This run uses the ASAP7 PDK with modified .lib files. The gates' delay, capacitance and power values were changed, so the results differ from those of the original ASAP7. The other PDK files (.lef, .gds, wire RC) are unchanged.

[config.mk]
export PLATFORM = asap7
export DESIGN_NAME = qspi_rx_shifter
export DESIGN_NICKNAME = d
export VERILOG_FILES = /design/src/rtl/qspi_pkg.sv /design/src/rtl/qspi_rx_lane_mux.sv /design/src/rtl/qspi_rx_shifter.sv
export SDC_FILE = /design/constraint.sdc
export NUM_CORES = 1
export LEC_CHECK = 0
export BUFFER_PORTS_ARGS = -buffer_cell BUFx4_ASAP7_75t_R
export CAP_MARGIN = 40
export CORE_UTILIZATION = 45
export CORNER = TC
export CTS_BUF_LIST = BUFx4_ASAP7_75t_R BUFx8_ASAP7_75t_R
export DETAILED_ROUTE_END_ITERATION = 6
export GPL_TIMING_DRIVEN = 1
export SETUP_SLACK_MARGIN = 40.0
export SYNTH_ARGS = -nofsm -noshare
export SYNTH_HDL_FRONTEND = slang
export SYNTH_SLANG_ARGS = --single-unit
export TC_NLDM_LIB_FILES = /design/modified/asap7sc7p5t_AO_RVT_TT_nldm_211120.lib /design/modified/asap7sc7p5t_INVBUF_RVT_TT_nldm_220122.lib /design/modified/asap7sc7p5t_OA_RVT_TT_nldm_211120.lib /design/modified/asap7sc7p5t_SIMPLE_RVT_TT_nldm_211120.lib /design/modified/asap7sc7p5t_SEQ_RVT_TT_nldm_220123.lib
[constraint.sdc]
# times in ps, capacitances in fF
create_clock -name clock -period 340 [get_ports clock]
set_input_delay 34 -clock clock [delete_from_list [all_inputs] [get_ports clock]]
set_output_delay 34 -clock clock [all_outputs]
set_load 3 [all_outputs]
[src/rtl/qspi_pkg.sv]
// Shared QSPI definitions: lane modes, receive FSM encoding and word helpers.
package qspi_pkg;

  localparam logic [1:0] LANE_SINGLE = 2'd0;
  localparam logic [1:0] LANE_DUAL   = 2'd1;
  localparam logic [1:0] LANE_QUAD   = 2'd2;

  localparam int RX_CNT_W = 6;

  typedef enum logic {
    ST_IDLE  = 1'b0,
    ST_SHIFT = 1'b1
  } rx_state_t;

  // Bits in a word of (word_bytes + 1) bytes: 8, 16, 24 or 32.
  function automatic logic [RX_CNT_W-1:0] word_bits(input logic [1:0] word_bytes);
    return {1'b0, word_bytes, 3'b000} + 6'd8;
  endfunction

  function automatic logic [31:0] rev_in_bytes(input logic [31:0] word);
    logic [31:0] res;
    res = 32'd0;
    for (int b = 0; b < 4; b++) begin
      for (int i = 0; i < 8; i++) begin
        res[b*8+i] = word[b*8+7-i];
      end
    end
    return res;
  endfunction

endpackage

[src/rtl/qspi_rx_lane_mux.sv]
// Picks the bits appended per sample strobe and the shift step for the latched lane mode.
module qspi_rx_lane_mux
  import qspi_pkg::*;
(
  input  logic [1:0] lanes,
  input  logic [3:0] dq,
  output logic [3:0] bits,
  output logic [2:0] step
);

  // Single mode (and the reserved code) samples MISO on IO1.
  always_comb begin
    bits = 4'd0;
    step = 3'd1;
    case (lanes)
      LANE_DUAL: begin
        bits = {2'b00, dq[1:0]};
        step = 3'd2;
      end
      LANE_QUAD: begin
        bits = dq;
        step = 3'd4;
      end
      default: begin
        bits = {3'b000, dq[1]};
        step = 3'd1;
      end
    endcase
  end

endmodule

[src/rtl/qspi_rx_shifter.sv]
// QSPI receive shifter: assembles 1-4 byte words from 1/2/4 data lanes into a valid/ready register.
// Optional macro QSPI_RX_LSB_FIRST_EN adds io_lsb_first for per-byte LSB-first reception.
module qspi_rx_shifter
  import qspi_pkg::*;
#(
  parameter int MAX_BYTES = 4
) (
  input  logic                   clock,
  input  logic                   rst_n,
  input  logic                   io_start_signal,
  input  logic                   io_qspi_data_en,
  input  logic [1:0]             io_lanes,
  input  logic [1:0]             io_word_bytes,
  input  logic [3:0]             io_dq_in,
`ifdef QSPI_RX_LSB_FIRST_EN
  input  logic                   io_lsb_first,
`endif
  output logic [MAX_BYTES*8-1:0] io_rx_data,
  output logic                   io_rx_valid,
  input  logic                   io_rx_ready,
  output logic                   io_busy,
  output logic                   io_overrun
);

  localparam int DW = MAX_BYTES * 8;

  rx_state_t             state_r, state_s;
  logic [1:0]            lanes_r, bytes_r;
  logic [RX_CNT_W-1:0]   cnt_r;
  logic [DW-1:0]         shreg_r, shifted_s, load_word_s;
  logic                  pend_r;
  logic [DW-1:0]         pend_word_r;
  logic [DW-1:0]         rx_data_r;
  logic                  rx_valid_r, overrun_r;
  logic                  start_shift_s, strobe_s, complete_s;
  logic [3:0]            bits_s;
  logic [2:0]            step_s;

  qspi_rx_lane_mux u_lane_mux (
    .lanes (lanes_r),
    .dq    (io_dq_in),
    .bits  (bits_s),
    .step  (step_s)
  );

  assign shifted_s = (shreg_r << step_s) | {{(DW-4){1'b0}}, bits_s};

`ifdef QSPI_RX_LSB_FIRST_EN
  logic lsb_r;

  // Bit order option is frozen for the session like lanes and size.
  always_ff @(posedge clock or negedge rst_n) begin
    if (!rst_n) begin
      lsb_r <= 1'b0;
    end else if (start_shift_s) begin
      lsb_r <= io_lsb_first;
    end else begin
      lsb_r <= lsb_r;
    end
  end

  assign load_word_s = lsb_r ? rev_in_bytes(shifted_s) : shifted_s;
`else
  assign load_word_s = shifted_s;
`endif

  // FSM state register.
  always_ff @(posedge clock or negedge rst_n) begin
    if (!rst_n) begin
      state_r <= ST_IDLE;
    end else begin
      state_r <= state_s;
    end
  end

  // Next state plus strobe qualification; a dropped start aborts before any strobe is used.
  always_comb begin
    state_s       = state_r;
    start_shift_s = 1'b0;
    strobe_s      = 1'b0;
    complete_s    = 1'b0;
    case (state_r)
      ST_IDLE: begin
        if (io_start_signal) begin
          state_s       = ST_SHIFT;
          start_shift_s = 1'b1;
        end else begin
          state_s = ST_IDLE;
        end
      end
      ST_SHIFT: begin
        if (!io_start_signal) begin
          state_s = ST_IDLE;
        end else if (io_qspi_data_en) begin
          strobe_s   = 1'b1;
          complete_s = (cnt_r == {{(RX_CNT_W-3){1'b0}}, step_s});
        end else begin
          state_s = ST_SHIFT;
        end
      end
      default: begin
        state_s = ST_IDLE;
      end
    endcase
  end

  // Shift register, bit counter, latched configuration and completed-word staging.
  always_ff @(posedge clock or negedge rst_n) begin
    if (!rst_n) begin
      lanes_r     <= LANE_SINGLE;
      bytes_r     <= 2'd0;
      cnt_r       <= {RX_CNT_W{1'b0}};
      shreg_r     <= {DW{1'b0}};
      pend_r      <= 1'b0;
      pend_word_r <= {DW{1'b0}};
    end else begin
      pend_r <= complete_s;
      if (complete_s) begin
        pend_word_r <= load_word_s;
      end else begin
        pend_word_r <= pend_word_r;
      end
      if (start_shift_s) begin
        lanes_r <= io_lanes;
        bytes_r <= io_word_bytes;
        cnt_r   <= word_bits(io_word_bytes);
        shreg_r <= {DW{1'b0}};
      end else if (complete_s) begin
        cnt_r   <= word_bits(bytes_r);
        shreg_r <= {DW{1'b0}};
      end else if (strobe_s) begin
        cnt_r   <= cnt_r - {{(RX_CNT_W-3){1'b0}}, step_s};
        shreg_r <= shifted_s;
      end else begin
        cnt_r   <= cnt_r;
        shreg_r <= shreg_r;
      end
    end
  end

  // Output register: a staged word loads when free or consumed this cycle, else it is dropped.
  always_ff @(posedge clock or negedge rst_n) begin
    if (!rst_n) begin
      rx_data_r  <= {DW{1'b0}};
      rx_valid_r <= 1'b0;
      overrun_r  <= 1'b0;
    end else begin
      if (pend_r && (!rx_valid_r || io_rx_ready)) begin
        rx_data_r  <= pend_word_r;
        rx_valid_r <= 1'b1;
      end else if (rx_valid_r && io_rx_ready) begin
        rx_valid_r <= 1'b0;
      end else begin
        rx_valid_r <= rx_valid_r;
      end
      if (pend_r && rx_valid_r && !io_rx_ready) begin
        overrun_r <= 1'b1;
      end else if (start_shift_s) begin
        overrun_r <= 1'b0;
      end else begin
        overrun_r <= overrun_r;
      end
    end
  end

  assign io_rx_data  = rx_data_r;
  assign io_rx_valid = rx_valid_r;
  assign io_overrun  = overrun_r;
  assign io_busy     = (state_r == ST_SHIFT);

endmodule

[asap7_excerpts/config.mk]
# Some lines of asap7/config.mk
# A value set with ?= is a default, which the design's own settings replace.
export DONT_USE_CELLS          = *x1p*_ASAP7* *xp*_ASAP7*
export DONT_USE_CELLS          += SDF* ICG*
export IO_PLACER_H             ?= M4
export IO_PLACER_V             ?= M5
export MIN_ROUTING_LAYER       ?= M2
export MIN_CLK_ROUTING_LAYER   ?= M4
export MAX_ROUTING_LAYER       ?= M7
[asap7_excerpts/tech.lef]
# Some lines of asap7/lef/asap7_tech_1x_201209.lef
LAYER M2
  TYPE ROUTING ;
  DIRECTION HORIZONTAL ;
  WIDTH 0.018 ;
  PITCH 0.045 0.036 ;
END M2
LAYER M3
  TYPE ROUTING ;
  DIRECTION VERTICAL ;
  PITCH 0.036 ;
  WIDTH 0.018 ;
END M3
LAYER M4
  TYPE ROUTING ;
  DIRECTION HORIZONTAL ;
  PITCH 0.048 ;
  WIDTH 0.024 ;
END M4
LAYER M5
  TYPE ROUTING ;
  DIRECTION VERTICAL ;
  PITCH 0.048 ;
  WIDTH 0.024 ;
END M5
LAYER M6
  TYPE ROUTING ;
  DIRECTION HORIZONTAL ;
  PITCH 0.064 ;
  WIDTH 0.032 ;
END M6
LAYER M7
  TYPE ROUTING ;
  DIRECTION VERTICAL ;
  PITCH 0.064 ;
  WIDTH 0.032 ;
  TYPE ROUTING ;
  DIRECTION VERTICAL ;
END M7
# Some lines of asap7/lef/asap7sc7p5t_28_R_1x_220121a.lef
SITE asap7sc7p5t
  CLASS CORE ;
  SIZE 0.054 BY 0.270 ;
END asap7sc7p5t
[asap7_excerpts/setRC.tcl]
# Some lines of asap7/setRC.tcl
# kohm/um and fF/um, for estimates until the routed wires are extracted.
set_layer_rc -layer M2 -resistance 4.62311E-02 -capacitance 1.84542E-01
set_layer_rc -layer M3 -resistance 3.63251E-02 -capacitance 1.53955E-01
set_layer_rc -layer M4 -resistance 2.03083E-02 -capacitance 1.89434E-01
set_layer_rc -layer M5 -resistance 1.93005E-02 -capacitance 1.71593E-01
set_layer_rc -layer M6 -resistance 1.18619E-02 -capacitance 1.76146E-01
set_layer_rc -layer M7 -resistance 1.25311E-02 -capacitance 1.47030E-01
set_wire_rc -signal -resistance 3.23151E-02 -capacitance 1.73323E-01
set_wire_rc -clock -resistance 5.13971E-02 -capacitance 1.44549E-01
[asap7_excerpts/modified/cells.lib]
/* modified .lib: these are not the original PDK's values */
/* An excerpt, not the whole library; the values are the modified ones that the flow read. It holds,
   for a selection of cell families, the type with the most instances after synthesis of the first
   run. Some cells of the worst setup path after synthesis of the first run are included. Some of
   that path's arcs have their delay table, with only the index points near the path's slews and
   loads. Of an arc's conditions, only those that set its delay on the path are kept. Further tables
   are examples, with their first few index points only. All files have the units and conditions of
   the first. Everything else is left out. */
/* /design/modified/asap7sc7p5t_AO_RVT_TT_nldm_211120.lib (modified) */
library (asap7sc7p5t_AO_RVT_TT_nldm_211120) {
  delay_model : table_lookup;
  capacitive_load_unit (1,ff);
  leakage_power_unit : "1pW";
  time_unit : "1ps";
  voltage_unit : "1V";
  input_threshold_pct_fall : 50;
  input_threshold_pct_rise : 50;
  nom_voltage : 0.7;
  output_threshold_pct_fall : 50;
  output_threshold_pct_rise : 50;
  slew_lower_threshold_pct_fall : 10;
  slew_lower_threshold_pct_rise : 10;
  slew_upper_threshold_pct_fall : 90;
  slew_upper_threshold_pct_rise : 90;
  lu_table_template (delay_template_7x7_x1) {
    variable_1 : input_net_transition;
    variable_2 : total_output_net_capacitance;
  }
  cell (AO21x1_ASAP7_75t_R) {
    area : 0.08748;
    leakage_power () {
      value : 160.16;
    }
    pin (Y) {
      direction : output;
      function : "(A1 * A2) + (B)";
      timing () {
        related_pin : "A1";
        timing_sense : positive_unate;
        timing_type : combinational;
        cell_rise (delay_template_7x7_x1) {
          index_1 ("5, 10");
          index_2 ("0.72, 1.44, 2.88");
          values ( \
            "12.6214, 15.0986, 19.6001", \
            "13.46, 15.9361, 20.4334" \
          );
        }
      }
    }
    pin (A1) {
      direction : input;
      capacitance : 0.561585;
      rise_capacitance : 0.561585;
      fall_capacitance : 0.552954;
    }
    pin (A2) {
      direction : input;
      capacitance : 0.57572;
      rise_capacitance : 0.57572;
      fall_capacitance : 0.575306;
    }
    pin (B) {
      direction : input;
      capacitance : 0.576444;
      rise_capacitance : 0.570155;
      fall_capacitance : 0.576444;
    }
  }
}
/* /design/modified/asap7sc7p5t_INVBUF_RVT_TT_nldm_220122.lib (modified) */
library (asap7sc7p5t_INVBUF_RVT_TT_nldm_211120) {
  lu_table_template (delay_template_7x7_x1) {
    variable_1 : input_net_transition;
    variable_2 : total_output_net_capacitance;
  }
  cell (BUFx2_ASAP7_75t_R) {
    area : 0.0729;
    leakage_power () {
      value : 129.605;
    }
    pin (Y) {
      direction : output;
      function : "A";
      timing () {
        related_pin : "A";
        timing_sense : positive_unate;
        timing_type : combinational;
        cell_rise (delay_template_7x7_x1) {
          index_1 ("10, 20, 40");
          index_2 ("5.76, 11.52");
          values ( \
            "17.5962, 24.7308", \
            "19.5518, 26.6847", \
            "23.0162, 30.1797" \
          );
        }
      }
    }
    pin (A) {
      direction : input;
      capacitance : 0.673192;
      rise_capacitance : 0.673192;
      fall_capacitance : 0.67313;
    }
  }
  cell (INVx1_ASAP7_75t_R) {
    area : 0.04374;
    leakage_power () {
      value : 65.9949;
    }
    pin (Y) {
      direction : output;
      function : "!A";
      timing () {
        related_pin : "A";
        timing_sense : negative_unate;
        timing_type : combinational;
        cell_fall (delay_template_7x7_x1) {
          index_1 ("20, 40");
          index_2 ("0.72, 1.44, 2.88");
          values ( \
            "7.27639, 9.6295, 13.2492", \
            "9.55368, 12.8323, 17.6999" \
          );
        }
      }
    }
    pin (A) {
      direction : input;
      capacitance : 0.836903;
      rise_capacitance : 0.836903;
      fall_capacitance : 0.836523;
    }
  }
}
/* /design/modified/asap7sc7p5t_OA_RVT_TT_nldm_211120.lib (modified) */
library (asap7sc7p5t_OA_RVT_TT_nldm_211120) {
  lu_table_template (delay_template_7x7_x1) {
    variable_1 : input_net_transition;
    variable_2 : total_output_net_capacitance;
  }
  power_lut_template (power_template_7x7_x1) {
    variable_1 : input_transition_time;
    variable_2 : total_output_net_capacitance;
  }
  cell (OA211x2_ASAP7_75t_R) {
    area : 0.11664;
    pin (Y) {
      direction : output;
      function : "(A1 * B * C) + (A2 * B * C)";
      timing () {
        related_pin : "A1";
        timing_sense : positive_unate;
        timing_type : combinational;
        cell_fall (delay_template_7x7_x1) {
          index_1 ("5, 10, 20");
          index_2 ("1.44, 2.88");
          values ( \
            "23.4534, 26.385", \
            "24.3487, 27.2583", \
            "26.0823, 29.0073" \
          );
        }
      }
    }
    pin (A1) {
      direction : input;
      capacitance : 0.546663;
      rise_capacitance : 0.541098;
      fall_capacitance : 0.546663;
    }
    pin (A2) {
      direction : input;
      capacitance : 0.578937;
      rise_capacitance : 0.578649;
      fall_capacitance : 0.578937;
    }
    pin (B) {
      direction : input;
      capacitance : 0.441069;
      rise_capacitance : 0.441069;
      fall_capacitance : 0.434055;
    }
    pin (C) {
      direction : input;
      capacitance : 0.452988;
      rise_capacitance : 0.452988;
      fall_capacitance : 0.443359;
    }
  }
  cell (OA21x2_ASAP7_75t_R) {
    area : 0.10206;
    leakage_power () {
      value : 138.701;
    }
    pin (Y) {
      direction : output;
      function : "(A1 * B) + (A2 * B)";
      internal_power () {
        related_pin : "B";
        when : "(!A1 * A2)";
        rise_power (power_template_7x7_x1) {
          index_1 ("5, 10, 20");
          index_2 ("1.44, 2.88");
          values ( \
            "0.106412, 0.111554", \
            "0.104143, 0.109131", \
            "0.10158, 0.103888" \
          );
        }
      }
    }
    pin (A1) {
      direction : input;
      capacitance : 0.621246;
      rise_capacitance : 0.612802;
      fall_capacitance : 0.621246;
    }
    pin (A2) {
      direction : input;
      capacitance : 0.655078;
      rise_capacitance : 0.653995;
      fall_capacitance : 0.655078;
    }
    pin (B) {
      direction : input;
      capacitance : 0.641372;
      rise_capacitance : 0.641372;
      fall_capacitance : 0.632924;
    }
  }
}
/* /design/modified/asap7sc7p5t_SIMPLE_RVT_TT_nldm_211120.lib (modified) */
library (asap7sc7p5t_SIMPLE_RVT_TT_nldm_211120) {
  lu_table_template (delay_template_7x7_x1) {
    variable_1 : input_net_transition;
    variable_2 : total_output_net_capacitance;
  }
  power_lut_template (power_template_7x7_x1) {
    variable_1 : input_transition_time;
    variable_2 : total_output_net_capacitance;
  }
  cell (AND2x2_ASAP7_75t_R) {
    area : 0.08748;
    leakage_power () {
      value : 112.34;
    }
    pin (Y) {
      direction : output;
      function : "(A * B)";
    }
    pin (A) {
      direction : input;
      capacitance : 0.647657;
      rise_capacitance : 0.647657;
      fall_capacitance : 0.629938;
    }
    pin (B) {
      direction : input;
      capacitance : 0.705271;
      rise_capacitance : 0.704874;
      fall_capacitance : 0.705271;
    }
  }
  cell (AND3x1_ASAP7_75t_R) {
    area : 0.08748;
    pin (Y) {
      direction : output;
      function : "(A * B * C)";
      timing () {
        related_pin : "C";
        timing_sense : positive_unate;
        timing_type : combinational;
        cell_rise (delay_template_7x7_x1) {
          index_1 ("5, 10");
          index_2 ("0.72, 1.44");
          values ( \
            "18.8743, 21.9107", \
            "19.6704, 22.7016" \
          );
        }
      }
    }
    pin (A) {
      direction : input;
      capacitance : 0.790272;
      rise_capacitance : 0.789397;
      fall_capacitance : 0.790272;
    }
    pin (B) {
      direction : input;
      capacitance : 0.74104;
      rise_capacitance : 0.74104;
      fall_capacitance : 0.725075;
    }
    pin (C) {
      direction : input;
      capacitance : 0.740069;
      rise_capacitance : 0.740069;
      fall_capacitance : 0.722631;
    }
  }
  cell (FAx1_ASAP7_75t_R) {
    area : 0.20412;
    leakage_power () {
      value : 263.114;
    }
    pin (CON) {
      direction : output;
      function : "(!A * !B) + (!A * !CI) + (!B * !CI)";
      timing () {
        related_pin : "CI";
        timing_sense : negative_unate;
        timing_type : combinational;
        when : "(!A * B)";
        cell_rise (delay_template_7x7_x1) {
          index_1 ("5, 10, 20");
          index_2 ("0.72, 1.44, 2.88");
          values ( \
            "13.5263, 17.7819, 26.1193", \
            "14.6528, 18.8906, 27.2349", \
            "16.8559, 21.1574, 29.4903" \
          );
        }
      }
    }
    pin (SN) {
      direction : output;
      function : "(A * B * !CI) + (A * !B * CI) + (!A * B * CI) + (!A * !B * !CI)";
    }
    pin (A) {
      direction : input;
      capacitance : 1.93658;
      rise_capacitance : 1.93269;
      fall_capacitance : 1.93658;
    }
    pin (B) {
      direction : input;
      capacitance : 2.11651;
      rise_capacitance : 2.11561;
      fall_capacitance : 2.11651;
    }
    pin (CI) {
      direction : input;
      capacitance : 1.58413;
      rise_capacitance : 1.58184;
      fall_capacitance : 1.58413;
    }
  }
  cell (NAND2x1_ASAP7_75t_R) {
    area : 0.08748;
    leakage_power () {
      value : 80.2872;
    }
    pin (Y) {
      direction : output;
      function : "(!A) + (!B)";
      timing () {
        related_pin : "A";
        timing_sense : negative_unate;
        timing_type : combinational;
        cell_rise (delay_template_7x7_x1) {
          index_1 ("5, 10");
          index_2 ("0.72, 1.44, 2.88");
          values ( \
            "7.36774, 9.47232, 13.5772", \
            "8.58567, 10.7593, 14.8505" \
          );
        }
      }
      internal_power () {
        related_pin : "B";
        rise_power (power_template_7x7_x1) {
          index_1 ("5, 10, 20");
          index_2 ("0.72, 1.44");
          values ( \
            "0.180322, 0.187495", \
            "0.173228, 0.178848", \
            "0.166211, 0.170487" \
          );
        }
      }
    }
    pin (A) {
      direction : input;
      capacitance : 1.33675;
      rise_capacitance : 1.33675;
      fall_capacitance : 1.28786;
    }
    pin (B) {
      direction : input;
      capacitance : 1.33695;
      rise_capacitance : 1.33494;
      fall_capacitance : 1.33695;
    }
  }
  cell (NOR2x1_ASAP7_75t_R) {
    area : 0.08748;
    leakage_power () {
      value : 80.4215;
    }
    pin (Y) {
      direction : output;
      function : "(!A * !B)";
      timing () {
        related_pin : "A";
        timing_sense : negative_unate;
        timing_type : combinational;
        cell_fall (delay_template_7x7_x1) {
          index_1 ("20, 40");
          index_2 ("2.88, 5.76");
          values ( \
            "14.0562, 20.238", \
            "18.5229, 24.9378" \
          );
        }
      }
    }
    pin (A) {
      direction : input;
      capacitance : 1.24169;
      rise_capacitance : 1.19504;
      fall_capacitance : 1.24169;
    }
    pin (B) {
      direction : input;
      capacitance : 1.2613;
      rise_capacitance : 1.2613;
      fall_capacitance : 1.25824;
    }
  }
  cell (OR2x2_ASAP7_75t_R) {
    area : 0.08748;
    leakage_power () {
      value : 151.688;
    }
    pin (Y) {
      direction : output;
      function : "(A) + (B)";
    }
    pin (A) {
      direction : input;
      capacitance : 0.582725;
      rise_capacitance : 0.569777;
      fall_capacitance : 0.582725;
    }
    pin (B) {
      direction : input;
      capacitance : 0.598879;
      rise_capacitance : 0.598879;
      fall_capacitance : 0.597493;
    }
  }
  cell (OR3x1_ASAP7_75t_R) {
    area : 0.08748;
    pin (Y) {
      direction : output;
      function : "(A) + (B) + (C)";
      timing () {
        related_pin : "A";
        timing_sense : positive_unate;
        timing_type : combinational;
        cell_rise (delay_template_7x7_x1) {
          index_1 ("10, 20, 40");
          index_2 ("0.72, 1.44, 2.88");
          values ( \
            "14.3812, 17.3135, 22.9054", \
            "17.1412, 20.0806, 25.6787", \
            "20.7708, 23.7828, 29.4033" \
          );
        }
      }
    }
    pin (A) {
      direction : input;
      capacitance : 0.680235;
      rise_capacitance : 0.680235;
      fall_capacitance : 0.677824;
    }
    pin (B) {
      direction : input;
      capacitance : 0.636021;
      rise_capacitance : 0.623004;
      fall_capacitance : 0.636021;
    }
    pin (C) {
      direction : input;
      capacitance : 0.63635;
      rise_capacitance : 0.622119;
      fall_capacitance : 0.63635;
    }
  }
  cell (TIEHIx1_ASAP7_75t_R) {
    area : 0.04374;
    leakage_power () {
      value : 0.84176;
    }
    pin (H) {
      direction : output;
      function : "1";
    }
  }
  cell (XNOR2x2_ASAP7_75t_R) {
    area : 0.16038;
    pin (Y) {
      direction : output;
      function : "(A * B) + (!A * !B)";
      timing () {
        related_pin : "B";
        timing_sense : negative_unate;
        timing_type : combinational;
        when : "!A";
        cell_rise (delay_template_7x7_x1) {
          index_1 ("10, 20");
          index_2 ("1.44, 2.88");
          values ( \
            "19.6267, 21.7917", \
            "21.5967, 23.7781" \
          );
        }
      }
    }
    pin (A) {
      direction : input;
      capacitance : 1.30336;
      rise_capacitance : 1.29765;
      fall_capacitance : 1.30336;
    }
    pin (B) {
      direction : input;
      capacitance : 1.26007;
      rise_capacitance : 1.26007;
      fall_capacitance : 1.11993;
    }
  }
  cell (XOR2x2_ASAP7_75t_R) {
    area : 0.16038;
    leakage_power () {
      value : 215.365;
    }
    pin (Y) {
      direction : output;
      function : "(A * !B) + (!A * B)";
    }
    pin (A) {
      direction : input;
      capacitance : 1.23392;
      rise_capacitance : 1.12446;
      fall_capacitance : 1.23392;
    }
    pin (B) {
      direction : input;
      capacitance : 1.30252;
      rise_capacitance : 1.30252;
      fall_capacitance : 1.29221;
    }
  }
}
/* /design/modified/asap7sc7p5t_SEQ_RVT_TT_nldm_220123.lib (modified) */
library (asap7sc7p5t_SEQ_RVT_TT_nldm_220123) {
  lu_table_template (delay_template_7x7) {
    variable_1 : input_net_transition;
    variable_2 : total_output_net_capacitance;
  }
  power_lut_template (passive_power_template_7x1) {
    variable_1 : input_transition_time;
  }
  cell (DFFASRHQNx1_ASAP7_75t_R) {
    area : 0.37908;
    leakage_power () {
      value : 340.495;
    }
    pin (QN) {
      direction : output;
      function : "IQN";
      timing () {
        related_pin : "CLK";
        timing_sense : non_unate;
        timing_type : rising_edge;
        cell_fall (delay_template_7x7) {
          index_1 ("5, 10");
          index_2 ("1.44, 2.88, 5.76");
          values ( \
            "56.389, 65.1996, 78.2259", \
            "58.0622, 66.877, 79.9033" \
          );
        }
      }
    }
    pin (CLK) {
      direction : input;
      capacitance : 0.652688;
      rise_capacitance : 0.652688;
      fall_capacitance : 0.650145;
      internal_power () {
        when : "(!D * !RESETN * !SETN * !QN)";
        rise_power (passive_power_template_7x1) {
          index_1 ("5, 10, 20");
          values ( \
            "0.162879, 0.161106, 0.158129" \
          );
        }
      }
    }
    pin (D) {
      direction : input;
      capacitance : 0.791967;
      rise_capacitance : 0.791967;
      fall_capacitance : 0.787845;
    }
    pin (RESETN) {
      direction : input;
      capacitance : 1.0431;
      rise_capacitance : 1.0431;
      fall_capacitance : 1.03963;
    }
    pin (SETN) {
      direction : input;
      capacitance : 1.52202;
      rise_capacitance : 1.51891;
      fall_capacitance : 1.52202;
    }
    ff (IQN,IQNN) {
      clear : "!SETN";
      clocked_on : "CLK";
      next_state : "!D";
      preset : "!RESETN";
    }
  }
}
(results with the modified .lib)
Cells and area after synthesis of the first run, for the excerpt's cell types
- instances and area (library cell ; count ; total area (µm²)):
    DFFASRHQNx1 ; 109 ; 41.320
    OA21x2 ; 62 ; 6.328
    INVx1 ; 57 ; 2.493
    NAND2x1 ; 53 ; 4.636
    AO21x1 ; 37 ; 3.237
    AND2x2 ; 28 ; 2.449
    OA211x2 ; 26 ; 3.033
    BUFx2 ; 25 ; 1.822
    OR2x2 ; 22 ; 1.925
    NOR2x1 ; 15 ; 1.312
    AND3x1 ; 7 ; 0.612
    OR3x1 ; 6 ; 0.525
    XOR2x2 ; 3 ; 0.481
    FAx1 ; 2 ; 0.408
    XNOR2x2 ; 2 ; 0.321
    TIEHIx1 ; 1 ; 0.044
    other types (20) ; 87 ; 11.504
    all cells ; 542 ; 82.450

Cell delays on the worst setup path before layout of the first run
Ideal clock, no wire load.
- kind: register -> register
- launch clock arrival: 0.0 ps
- arcs (library cell ; arc ; transitions ; input transition (ps) ; fanout ; load capacitance (fF) ; cell delay (ps) ; output arrival (ps)):
    DFFASRHQNx1 ; CLK to QN ; rise to fall ; 0.0 ; 1 ; 1.52 ; 55.2 ; 55.2
    BUFx6f ; A to Y ; fall to fall ; 27.5 ; 8 ; 7.36 ; 16.6 ; 71.8
    INVx2 ; A to Y ; fall to rise ; 8.4 ; 10 ; 6.23 ; 12.5 ; 84.3
    BUFx2 ; A to Y ; rise to rise ; 20.8 ; 10 ; 6.25 ; 20.3 ; 104.6
    AND2x2 ; B to Y ; rise to rise ; 19.3 ; 7 ; 5.38 ; 26.7 ; 131.2
    NOR2x1 ; A to Y ; rise to fall ; 23.1 ; 6 ; 3.58 ; 16.3 ; 147.5
    AND2x2 ; B to Y ; fall to fall ; 20.9 ; 1 ; 1.58 ; 20.2 ; 167.7
    FAx1 ; CI to CON ; fall to rise ; 9.5 ; 1 ; 0.84 ; 15.2 ; 183.0
    INVx1 ; A to Y ; rise to fall ; 29.5 ; 3 ; 2.87 ; 15.3 ; 198.3
    OA211x2 ; A2 to Y ; fall to fall ; 18.1 ; 2 ; 1.17 ; 25.5 ; 223.8
    OA211x2 ; A1 to Y ; fall to fall ; 10.8 ; 2 ; 1.57 ; 24.8 ; 248.6
    XNOR2x2 ; B to Y ; fall to rise ; 12.1 ; 1 ; 0.74 ; 19.0 ; 267.5
    AND3x1 ; C to Y ; rise to rise ; 6.7 ; 1 ; 0.68 ; 19.0 ; 286.5
    OR3x1 ; A to Y ; rise to rise ; 10.6 ; 1 ; 0.79 ; 14.8 ; 301.4
- arrival: 301.4 ps
- data required time: 321.5 ps
- setup slack: 20.1 ps

(results with the modified .lib)
==> results of run 1 <==
## sequential cells by signal (all words and copies together), names as in the netlist
| name | cells |
|---|---|
| io_rx_data | 32 |
| pend_word_r | 32 |
| shreg_r | 31 |
| cnt_r | 6 |
| bytes_r | 2 |
| lanes_r | 2 |
| io_busy | 1 |
| io_overrun | 1 |
| io_rx_valid | 1 |
| pend_r | 1 |
## repair_timing
| action | in CTS | in global routing |
|---|---|---|
| setup buffers | 2 | 5 |
| setup endpoints to repair | 16 | 19 |
| hold endpoints to repair | 1 | 3 |
| hold buffers | 2 | 1 |
| gates resized for setup | 2 | 3 |
| pin swaps | 0 | 2 |
## cell usage in the layout, fill, tap and decap left out, types with 2 or more instances in the layout
cell | netlist | layout
FAx1_ASAP7_75t_R | 2 | 2
AND2x4_ASAP7_75t_R | 2 | 4
AO32x1_ASAP7_75t_R | 2 | 2
BUFx3_ASAP7_75t_R | 2 | 15
OAI22x1_ASAP7_75t_R | 18 | 18
OR3x1_ASAP7_75t_R | 6 | 6
NOR2x1_ASAP7_75t_R | 15 | 14
OA21x2_ASAP7_75t_R | 62 | 62
AND4x1_ASAP7_75t_R | 3 | 3
AO21x1_ASAP7_75t_R | 37 | 37
AOI21x1_ASAP7_75t_R | 20 | 20
AND2x2_ASAP7_75t_R | 28 | 26
CKINVDCx5p33_ASAP7_75t_R | 0 | 4
INVx2_ASAP7_75t_R | 2 | 3
DFFASRHQNx1_ASAP7_75t_R | 109 | 109
INVx1_ASAP7_75t_R | 57 | 55
XNOR2x2_ASAP7_75t_R | 2 | 2
BUFx2_ASAP7_75t_R | 25 | 3
AO22x1_ASAP7_75t_R | 21 | 21
XOR2x2_ASAP7_75t_R | 3 | 3
AND3x1_ASAP7_75t_R | 7 | 7
TIEHIx1_ASAP7_75t_R | 1 | 109
NAND2x1_ASAP7_75t_R | 53 | 53
OA211x2_ASAP7_75t_R | 26 | 26
OR2x2_ASAP7_75t_R | 22 | 22
OAI21x1_ASAP7_75t_R | 2 | 2
BUFx4_ASAP7_75t_R | 0 | 56
## per-layer routing
| metal | global-route usage | vias to the layer above | routed length [um] |
|---|---|---|---|
| M5 | 0.02049 | 0 | 30 |
| M7 | 0 | - | 0 |
| M6 | 0 | 0 | 0 |
| M3 | 0.1315 | 285 | 674 |
| M4 | 0.02053 | 33 | 138 |
| M2 | 0.2099 | 3182 | 671 |
| M1 | - | 2025 | - |
## logic make-up (layout without fill, tap and decap cells)
kind of cell / after synthesis / in the layout
and+or+nand+nor: 140 / 140
xor gates and xnor gates: 6 / 6
adders and majority gates: 2 / 2
AOI/OAI and AO/OA: 192 / 192
DFF: 109 / 109
other: 1 / 109
buffers and inverters: 92 / 143
## critical path: stages, from the launching register on
cell	delay, ps
DFFASRHQNx1_ASAP7_75t_R	64
BUFx3_ASAP7_75t_R	20
INVx3_ASAP7_75t_R	7
AND2x4_ASAP7_75t_R	19
NOR2x2_ASAP7_75t_R	10
AND2x2_ASAP7_75t_R	17
FAx1_ASAP7_75t_R	16
INVx1_ASAP7_75t_R	16
OA211x2_ASAP7_75t_R	27
OA211x2_ASAP7_75t_R	26
XNOR2x2_ASAP7_75t_R	19
AND3x1_ASAP7_75t_R	19
OR3x1_ASAP7_75t_R	15
## power by group through the flow
stage / Clock [mW] / Sequential, mW / Combinational (mW)
detailed placement: 0 / 0.492 / 0.617
CTS: 0.224 / 0.485 / 0.621
finish: 0.219 / 0.484 / 0.621
floorplan: 0 / 0.476 / 0.496
global placement: 0 / 0.492 / 0.609
global route: 0.235 / 0.495 / 0.657
## worst paths after layout
kind	start	end	cells after the start
worst max-delay path	lanes_r[0]	cnt_r[5]	12
worst min-delay path	io_word_bytes[1]	bytes_r[1]	2
worst max register to register	lanes_r[0]	cnt_r[5]	12
worst min register to register	shreg_r[29]	shreg_r[29]	1
max in group asynchronous	rst_n	shreg_r[29]	3
min in group asynchronous	rst_n	cnt_r[2]	2
## area by class of cell
class                           count  area (um^2)
Tap cell                           98        2.858
Inverter                           59        2.654
Tie cell                          109        4.768
Clock buffer                        9       0.9185
Timing Repair Buffer               69        7.203
Multi-Input combinational cell    340        35.66
Clock inverter                      6        1.473
Fill cell                         954        81.75
Sequential cell                   109        41.32
==> metrics.log, run 1 <==
[metrics] library cell with the highest instance count after synthesis: DFFASRHQNx1_ASAP7_75t_R
[metrics] H-tree lvl count: 3
[metrics] Leakage Power: 66.26 nW
[metrics] worst-case setup slack after placement: about 32 ps
[metrics] FF+latch count, synth: 109
[metrics] transition at the pin with the smallest max-transition slack: about 180 ps
[metrics] final std cell area, no fill: ~97 um^2
[metrics] non-filler instance count after layout: 799
[metrics] post-synthesis to final-layout area growth: 17.47%
[metrics] power density normalized to cell area: between 10000 and 15000 mW/mm^2
[metrics] core area: around 180 um^2
[metrics] wire length of the first global-routing pass: ~2400 um
[metrics] Initial DRC Count: between 150 and 200
[metrics] global route overflow: 0
[metrics] Die Height: between 15 and 20 um
[metrics] Detail Placement HPWL: 1032 um
[metrics] WS Path Type: register to register
[metrics] ranking of synthesized cells by instance count: DFFASRHQNx1_ASAP7_75t_R, OA21x2_ASAP7_75t_R, INVx1_ASAP7_75t_R
[metrics] instance count of the mapped netlist: 542
[metrics] Ant. Diodes: 0
[metrics] switching component of the power: about 0.67 mW
[metrics] worst-case headroom to the max-slew limit: 0.4468
[metrics] via count normalized by instance count: between 6 and 7
[metrics] maximum number of pins on one net before global-route repair: 68
[metrics] Hold Fails Final Rpt: 0
[metrics] number of input and output port buffers inserted: 47
[metrics] status: completed
[metrics] final period utilization: 0.8655
[metrics] global-route total usage across every layer: 0.07701
[metrics] final wirelength: 1516 um
[metrics] setup violators final: 0
[metrics] largest buffer count on any clock path: 2
[metrics] row count: 49
[metrics] number of routed nets with antenna violations: 0
[metrics] placed instance area: just over 90 um^2
[metrics] Final Util: 0.5423
[metrics] clock tree root buffer cell: BUFx4_ASAP7_75t_R
[metrics] max capacitance violation total: 0
[metrics] internal power: between 0.6 and 0.7 mW
[metrics] synth top area cells: DFFASRHQNx1_ASAP7_75t_R, OA21x2_ASAP7_75t_R, NAND2x1_ASAP7_75t_R, AO21x1_ASAP7_75t_R, OA211x2_ASAP7_75t_R
[metrics] fin worst setup slack: between 40 and 50 ps
[metrics] final weighted congestion in routability-driven placement: ~0.56
[metrics] sequential share of power: 0.366
[metrics] adder-cell share of the synthesized area: 0.004951
[metrics] maximum fanout count along the critical path: 6
[metrics] Die Area: roughly 240 um^2
[metrics] combinational family with the most area after synthesis: compound AO/OA/AOI/OAI gates
[metrics] number of nets at the end of the flow: about 710
[metrics] clock network fraction of total power: 0.165
[metrics] first-pass iteration count of the detailed router: 3
[metrics] share of power burned in combinational logic: 0.469
[metrics] clock latency of the later-clocked register in the worst-skew pair: about 45 ps
[metrics] fraction of the yosys area taken by sequential cells: 0.5011
[metrics] internal reg-to-reg setup slack: around 46 ps
[metrics] Max IR drop VDD: 3174 uV
[metrics] total power: 1.325 mW
[metrics] total number of yosys warnings: 1
[metrics] Horiz. Die Dim: approximately 16 um
[metrics] num ports: 48
[metrics] share of the synthesized area in compound gates (AO/OA/AOI/OAI): 0.2607
[metrics] Arr. time, crit path: around 320 ps
[metrics] simple-gate share of the synthesized area: 0.1530
[metrics] Sum Neg Setup Slack: 0 ps
[metrics] initial standard-cell utilization of the core: 0.4616
[metrics] Worst EP required: 368 ps
[metrics] number of remaining DRC errors: 0
[metrics] class of the worst hold path: primary input to register
[metrics] final critical delay including setup and external delays: between 200 and 300 ps
[metrics] Via Count: between 5000 and 6000
[metrics] sink count of the clock tree: between 100 and 150
[metrics] clock tree from TritonCTS: built
[metrics] switching share of total power: 0.5088
[metrics] final routed wire length divided by cell count: 1.897 um
[metrics] Avg Cell Area, Syn: 0.1521 um^2
[metrics] xor/xnor share of the synthesized area: 0.01185
[metrics] vias in the first global route: about 4800
[metrics] mapped cell area: between 80 and 90 um^2
[metrics] launching element type of the critical path: register
[metrics] top achievable clock speed: roughly 3400 MHz
[metrics] count of cell types in the netlist: 36
[metrics] max-slew violation total from the final report: 0
[metrics] cell type with the highest aggregate area in the netlist: DFFASRHQNx1_ASAP7_75t_R
[metrics] worst hold margin: ~2.7 ps
[metrics] critical path endpoint category: register
[metrics] proportion of layout cells with a drive suffix above 1: 0.3381
[metrics] Inst Count DP: roughly 770
[metrics] Most used DFF post-synth: DFFASRHQNx1_ASAP7_75t_R
[metrics] number of buffers created by CTS: 9
[metrics] clock transition at the registers of the reported paths: 26 ps
[metrics] Synth async-reset ratio: 1.000
[metrics] unrepaired setup endpoints after global routing: true
[metrics] post-synth top area share: 0.5011
[metrics] Setup Skew: between 4 and 5 ps
Power figures use the tool's default switching activity.
==> inputs of run 2 (changes only) <==
PLACE_DENSITY = 0.67   (was unset)
clock period = 240 ps   (was 340 ps; I/O delays follow)
(results with the modified .lib)
==> run 2 against run 1 <==
Net effect:
- the flow now finishes with violations (setup timing)
- sequential power rose by 45%
- cell count is 4.9% higher
- wire length up 1.5%
- critical path depth up 1
- combinational power increased by 61%
- core utilization is 3.2 points higher
- first-iteration DRC count shrank 25%
- final area up 6.0%
- die area is the same
- flip-flop and latch count is the same
- setup slack got worse by 80 ps
- non-clock buffer count up 37
==> metrics.log, run 2 (same netlist as run 1, synthesis figures left out) <==
[metrics] status: finished, violations left
[metrics] violated checks: setup timing
[metrics] global-route total usage across every layer: 0.07766
[metrics] initial standard-cell utilization of the core: 0.4616
[metrics] num ports: 48
[metrics] placed instance area: between 90 and 100 um^2
[metrics] Slowest Stage Delay on Critical Path: roughly 56 ps
[metrics] WS Path Type: register to register
[metrics] final period utilization: 1.142
[metrics] number of nets at the end of the flow: between 700 and 800
[metrics] Crit-path slowest cell: DFFASRHQNx1_ASAP7_75t_R
[metrics] maximum fanout count along the critical path: 4
[metrics] max-slew violation total from the final report: 0
[metrics] final std cell area, no fill: ~100 um^2
[metrics] post-synthesis to final-layout area growth: 24.47%
[metrics] max capacitance violation total: 0
[metrics] number of buffers created by CTS: 9
[metrics] transition at the pin with the smallest max-transition slack: about 200 ps
[metrics] clock transition at the registers of the reported paths: approximately 24 ps
[metrics] worst hold margin: 1.376 ps
[metrics] fin worst setup slack: -34.12 ps
[metrics] Crit path top cell by count: OA211x2_ASAP7_75t_R
[metrics] cell class contributing the biggest share of worst-path delay: simple AND/OR/NAND/NOR gates
[metrics] Arr. time, crit path: between 300 and 400 ps
[metrics] Horiz. Die Dim: 15.54 um
[metrics] proportion of layout cells with a drive suffix above 1: 0.4095
[metrics] via count normalized by instance count: about 6.7
[metrics] largest buffer count on any clock path: 2
[metrics] vias in the first global route: around 5000
[metrics] Detail Placement HPWL: 1074 um
[metrics] top achievable clock speed: around 3600 MHz
[metrics] global route overflow: 0
[metrics] final weighted congestion in routability-driven placement: 0.5415
[metrics] worst-case headroom to the max-slew limit: 0.3712
[metrics] row count: 49
[metrics] sink count of the clock tree: roughly 110
[metrics] final wirelength: 1539 um
[metrics] power density normalized to cell area: approximately 19000 mW/mm^2
[metrics] wire length of the first global-routing pass: approximately 2500 um
[metrics] clock tree root buffer cell: BUFx4_ASAP7_75t_R
[metrics] Die Area: roughly 240 um^2
[metrics] clock latency of the later-clocked register in the worst-skew pair: between 40 and 50 ps
[metrics] Via Count: around 5600
[metrics] commonest cells after routing, fill and taps aside: DFFASRHQNx1_ASAP7_75t_R, TIEHIx1_ASAP7_75t_R, OA21x2_ASAP7_75t_R
[metrics] clock tree from TritonCTS: built
[metrics] unrepaired setup endpoints after global routing: true
[metrics] number of remaining DRC errors: 0
[metrics] setup violators final: 67
[metrics] maximum number of pins on one net before global-route repair: 66
[metrics] Die Height: 15.54 um
[metrics] final routed wire length divided by cell count: 1.837 um
[metrics] Worst EP required: roughly 270 ps
[metrics] first-pass iteration count of the detailed router: 4
[metrics] Inst Count DP: 800
[metrics] Hold Fails Final Rpt: 0
[metrics] Sum Neg Setup Slack: -1081 ps
[metrics] cell-by-cell trace of the critical path: BUFx5 > BUFx6f > NAND2x2 > INVx3 > NOR2x2 > AND2x4 > FAx1 > INVx1 > OA211x2 > OA211x2 > XNOR2x2 > AND3x1 > OR3x1
[metrics] Initial DRC Count: between 100 and 150
[metrics] Ant. Diodes: 0
[metrics] non-filler instance count after layout: 838
[metrics] launching element type of the critical path: register
[metrics] Setup Skew: 4.817 ps
[metrics] number of input and output port buffers inserted: 47
[metrics] class of the worst hold path: primary input to asynchronous set/reset pin
[metrics] Max IR drop VDD: 4533 uV
[metrics] number of routed nets with antenna violations: 0
[metrics] H-tree lvl count: 3
[metrics] Bufs and invs on worst path: 4
[metrics] core area: 178.6 um^2
[metrics] critical path endpoint category: register
[metrics] Leakage Power: around 76 nW
[metrics] final critical delay including setup and external delays: roughly 270 ps
## run 2: tightest hold or removal path: stages
cell,delay (ps)
BUFx2_ASAP7_75t_R,8
BUFx2_ASAP7_75t_R,9
BUFx4_ASAP7_75t_R,32
## run 2: cell type report
class	count	area, um^2
Fill cell	894	75.98
Sequential cell	109	41.32
Multi-Input combinational cell	342	38.19
Timing Repair Buffer	106	11.11
Tie cell	109	4.768
Tap cell	98	2.858
Inverter	59	2.726
Clock buffer	10	1.021
Clock inverter	5	0.6415
## run 2: what timing repair did
action / 4_1_cts / 5_1_grt
gates resized for setup: 1 / 16
setup endpoints to repair: 68 / 69
gates cloned: 2 / 3
endpoints found under the hold margin: 18 / 5
hold buffers: 6 / 2
pin swaps: 9 / 12
setup buffers: 4 / 6
## run 2: final timing paths
| path | start | to | slack [ps] | cells after the start |
|---|---|---|---|---|
| worst min-delay path | rst_n | shreg_r[1] | 1 | 3 |
| worst min register to register | shreg_r[14] | shreg_r[14] | 56 | 1 |
| min in group clock | io_lanes[0] | lanes_r[0] | 4 | 3 |
| worst max register to register | lanes_r[0] | cnt_r[5] | -34 | 13 |
| max in group asynchronous | rst_n | shreg_r[9] | 168 | 4 |
| worst max-delay path | lanes_r[0] | cnt_r[5] | -34 | 13 |
## run 2: routing by layer
layer / GRT usage / routed length (um) / vias up
M7: 0 / 0 / -
M6: 0 / 0 / 0
M5: 0.02015 / 32 / 0
M4: 0.02005 / 143 / 33
M3: 0.1442 / 720 / 344
M2: 0.1984 / 643 / 3128
M1: - / - / 2104
## run 2: where the power goes
part	switching [mW]	leakage (nW)	total, mW	internal [mW]
registers	0.199	23.0	0.700	0.501
logic	0.564	51.2	1.00	0.437
clock network	0.231	1.78	0.284	0.0528
## run 2: stage by stage
stage                     utilization  total power [mW]  worst slack, ps
after detailed placement       0.5500             1.679           -34.49
after global routing           0.5746             2.070           -40.08
after CTS                      0.5651             1.969           -31.95
final                          0.5746             1.984           -34.12
after floorplan                     -             1.462           -54.35
after global placement         0.5500             1.665           -30.25
==> inputs of run 3 (changes only) <==
SKIP_CTS_REPAIR_TIMING = 1   (was unset)
(results with the modified .lib)
==> run 3 against run 2 <==
Net effect:
- wire length is 2.1% lower
- clock skew down 0.36 ps
- final area decreased by 0.94%
- critical path depth decreased by 4
- largest power group unchanged
- highest routed layer unchanged
- the flow still finishes with violations (setup timing)
==> metrics.log, run 3 (same netlist as run 1, synthesis figures left out) <==
[metrics] first-pass iteration count of the detailed router: 4
[metrics] status: finished, violations left
[metrics] fin worst setup slack: -37.18 ps
[metrics] final weighted congestion in routability-driven placement: 0.5415
[metrics] row count: between 40 and 50
[metrics] wire length of the first global-routing pass: 2451 um
[metrics] clock tree root buffer cell: BUFx4_ASAP7_75t_R
[metrics] num ports: 48
[metrics] Detail Placement HPWL: approximately 1100 um
[metrics] commonest cells after routing, fill and taps aside: DFFASRHQNx1_ASAP7_75t_R, TIEHIx1_ASAP7_75t_R, OA21x2_ASAP7_75t_R
[metrics] Ant. Diodes: 0
[metrics] unrepaired setup endpoints after global routing: true
[metrics] maximum number of pins on one net before global-route repair: 66
[metrics] WS Path Type: register to register
[metrics] Setup Skew: 4.455 ps
[metrics] Crit-path slowest cell: DFFASRHQNx1_ASAP7_75t_R
[metrics] final period utilization: 1.155
[metrics] Via Count: approximately 5500
[metrics] sink count of the clock tree: 109
[metrics] Horiz. Die Dim: approximately 16 um
[metrics] global-route total usage across every layer: 0.07685
[metrics] Crit path top cell by count: BUFx3_ASAP7_75t_R
[metrics] via count normalized by instance count: roughly 6.7
[metrics] clock tree from TritonCTS: built
[metrics] final critical delay including setup and external delays: approximately 280 ps
[metrics] critical path endpoint category: register
[metrics] maximum fanout count along the critical path: around 50
[metrics] number of buffers created by CTS: 9
[metrics] clock latency of the later-clocked register in the worst-skew pair: ~44 ps
[metrics] Initial DRC Count: approximately 160
[metrics] cell class contributing the biggest share of worst-path delay: simple AND/OR/NAND/NOR gates
[metrics] number of input and output port buffers inserted: 47
[metrics] area of the multi-input gates: 37.97 um^2
[metrics] class of the worst hold path: primary input to asynchronous set/reset pin
[metrics] Bufs and invs on worst path: 3
[metrics] Worst EP required: between 200 and 300 ps
[metrics] Die Area: about 240 um^2
[metrics] clock transition at the registers of the reported paths: ~24 ps
[metrics] number of routed nets with antenna violations: 0
[metrics] launching element type of the critical path: register
[metrics] Slowest Stage Delay on Critical Path: between 50 and 60 ps
[metrics] proportion of layout cells with a drive suffix above 1: 0.4063
[metrics] power density normalized to cell area: between 15000 and 20000 mW/mm^2
[metrics] Filler cells: approximately 900
[metrics] Leakage Power: 74.41 nW
[metrics] H-tree lvl count: 3
[metrics] number of remaining DRC errors: 0
[metrics] violated checks: setup timing
[metrics] Sum Neg Setup Slack: -1596 ps
[metrics] worst-case headroom to the max-slew limit: 0.4559
[metrics] Hold Fails Final Rpt: 0
[metrics] largest buffer count on any clock path: 2
[metrics] number of nets at the end of the flow: ~750
[metrics] global route overflow: 0
[metrics] Max IR drop VDD: 4518 uV
[metrics] FF/Latch Area: between 40 and 50 um^2
[metrics] Die Height: between 15 and 20 um
[metrics] vias in the first global route: just under 5000
[metrics] Arr. time, crit path: about 300 ps
[metrics] initial standard-cell utilization of the core: 0.4616
[metrics] total power: 1.965 mW
[metrics] final wirelength: around 1500 um
[metrics] transition at the pin with the smallest max-transition slack: roughly 170 ps
[metrics] core area: between 150 and 200 um^2
[metrics] max-slew violation total from the final report: 0
[metrics] top achievable clock speed: around 3600 MHz
[metrics] post-synthesis to final-layout area growth: 23.31%
[metrics] cell-by-cell trace of the critical path: BUFx3 > BUFx10 > XOR2x2 > XNOR2x1 > AND4x2 > BUFx3 > AND2x4 > AND4x1 > OR3x1
[metrics] max capacitance violation total: 0
[metrics] setup violators final: 67
[metrics] final routed wire length divided by cell count: 1.806 um
==> run 3: changes by cell type in the layout (fill, tap and decap cells not counted), sizes merged <==
cell / delta
BUF: -3
NAND3: -1
==> run 3: per-layer routing <==
layer	up-vias	global-route usage	wire length (um)
M1	2094	-	-
M2	3106	0.1961	631
M3	313	0.1420	702
M4	36	0.02085	139
M5	0	0.02015	33
M6	0	0	0
M7	-	0	0
==> run 3: through the flow <==
step                cells  hold slack, ps    util  instance area [um^2]  setup WS (ps)
floorplan             650           3.472       -                 90.12         -54.35
finish                834           2.760  0.5692                 101.7         -37.18
global route          834           1.317  0.5692                 101.7         -37.80
detailed placement    800           32.99  0.5500                 98.23         -34.49
global placement      800           32.87  0.5500                 98.23         -30.25
CTS                   815          -19.59  0.5593                 99.89         -38.32
==> run 3: final timing paths <==
check / slack, ps / end / cells after the start / from
min reg2reg: 56 / shreg_r[29] / 1 / shreg_r[29]
min in group clock: 4 / lanes_r[0] / 3 / io_lanes[0]
min: 3 / io_rx_data[2] / 2 / rst_n
max: -37 / cnt_r[4] / 9 / lanes_r[0]
max reg2reg: -37 / cnt_r[4] / 9 / lanes_r[0]
max in group asynchronous: 160 / shreg_r[9] / 3 / rst_n
==> run 3: area by class of cell <==
type                    count  area share
flip-flops and latches    109      0.4064
multi-input cells         341      0.3734
repair buffers            103      0.1020
tie cells                 109     0.04690
well taps                  98     0.02811
inverters                  59     0.02682
clock buffers              10     0.01004
clock inverters             5    0.006310
==> run 3: power by group <==
group | total (mW) | switching, mW | internal [mW] | leakage, nW
logic | 0.982 | 0.553 | 0.429 | 49.7
clock network | 0.283 | 0.230 | 0.0528 | 1.78
registers | 0.700 | 0.199 | 0.501 | 23.0
total | 1.96 | 0.982 | 0.983 | 74.4
==> run 3: worst reg2reg max path: stages, from the launching register on <==
cell and delay [ps]:
DFFASRHQNx1_ASAP7_75t_R 57, BUFx3_ASAP7_75t_R 19, BUFx10_ASAP7_75t_R 18, XOR2x2_ASAP7_75t_R 39
XNOR2x1_ASAP7_75t_R 14, AND4x2_ASAP7_75t_R 37, BUFx3_ASAP7_75t_R 16, AND2x4_ASAP7_75t_R 19
AND4x1_ASAP7_75t_R 25, OR3x1_ASAP7_75t_R 17
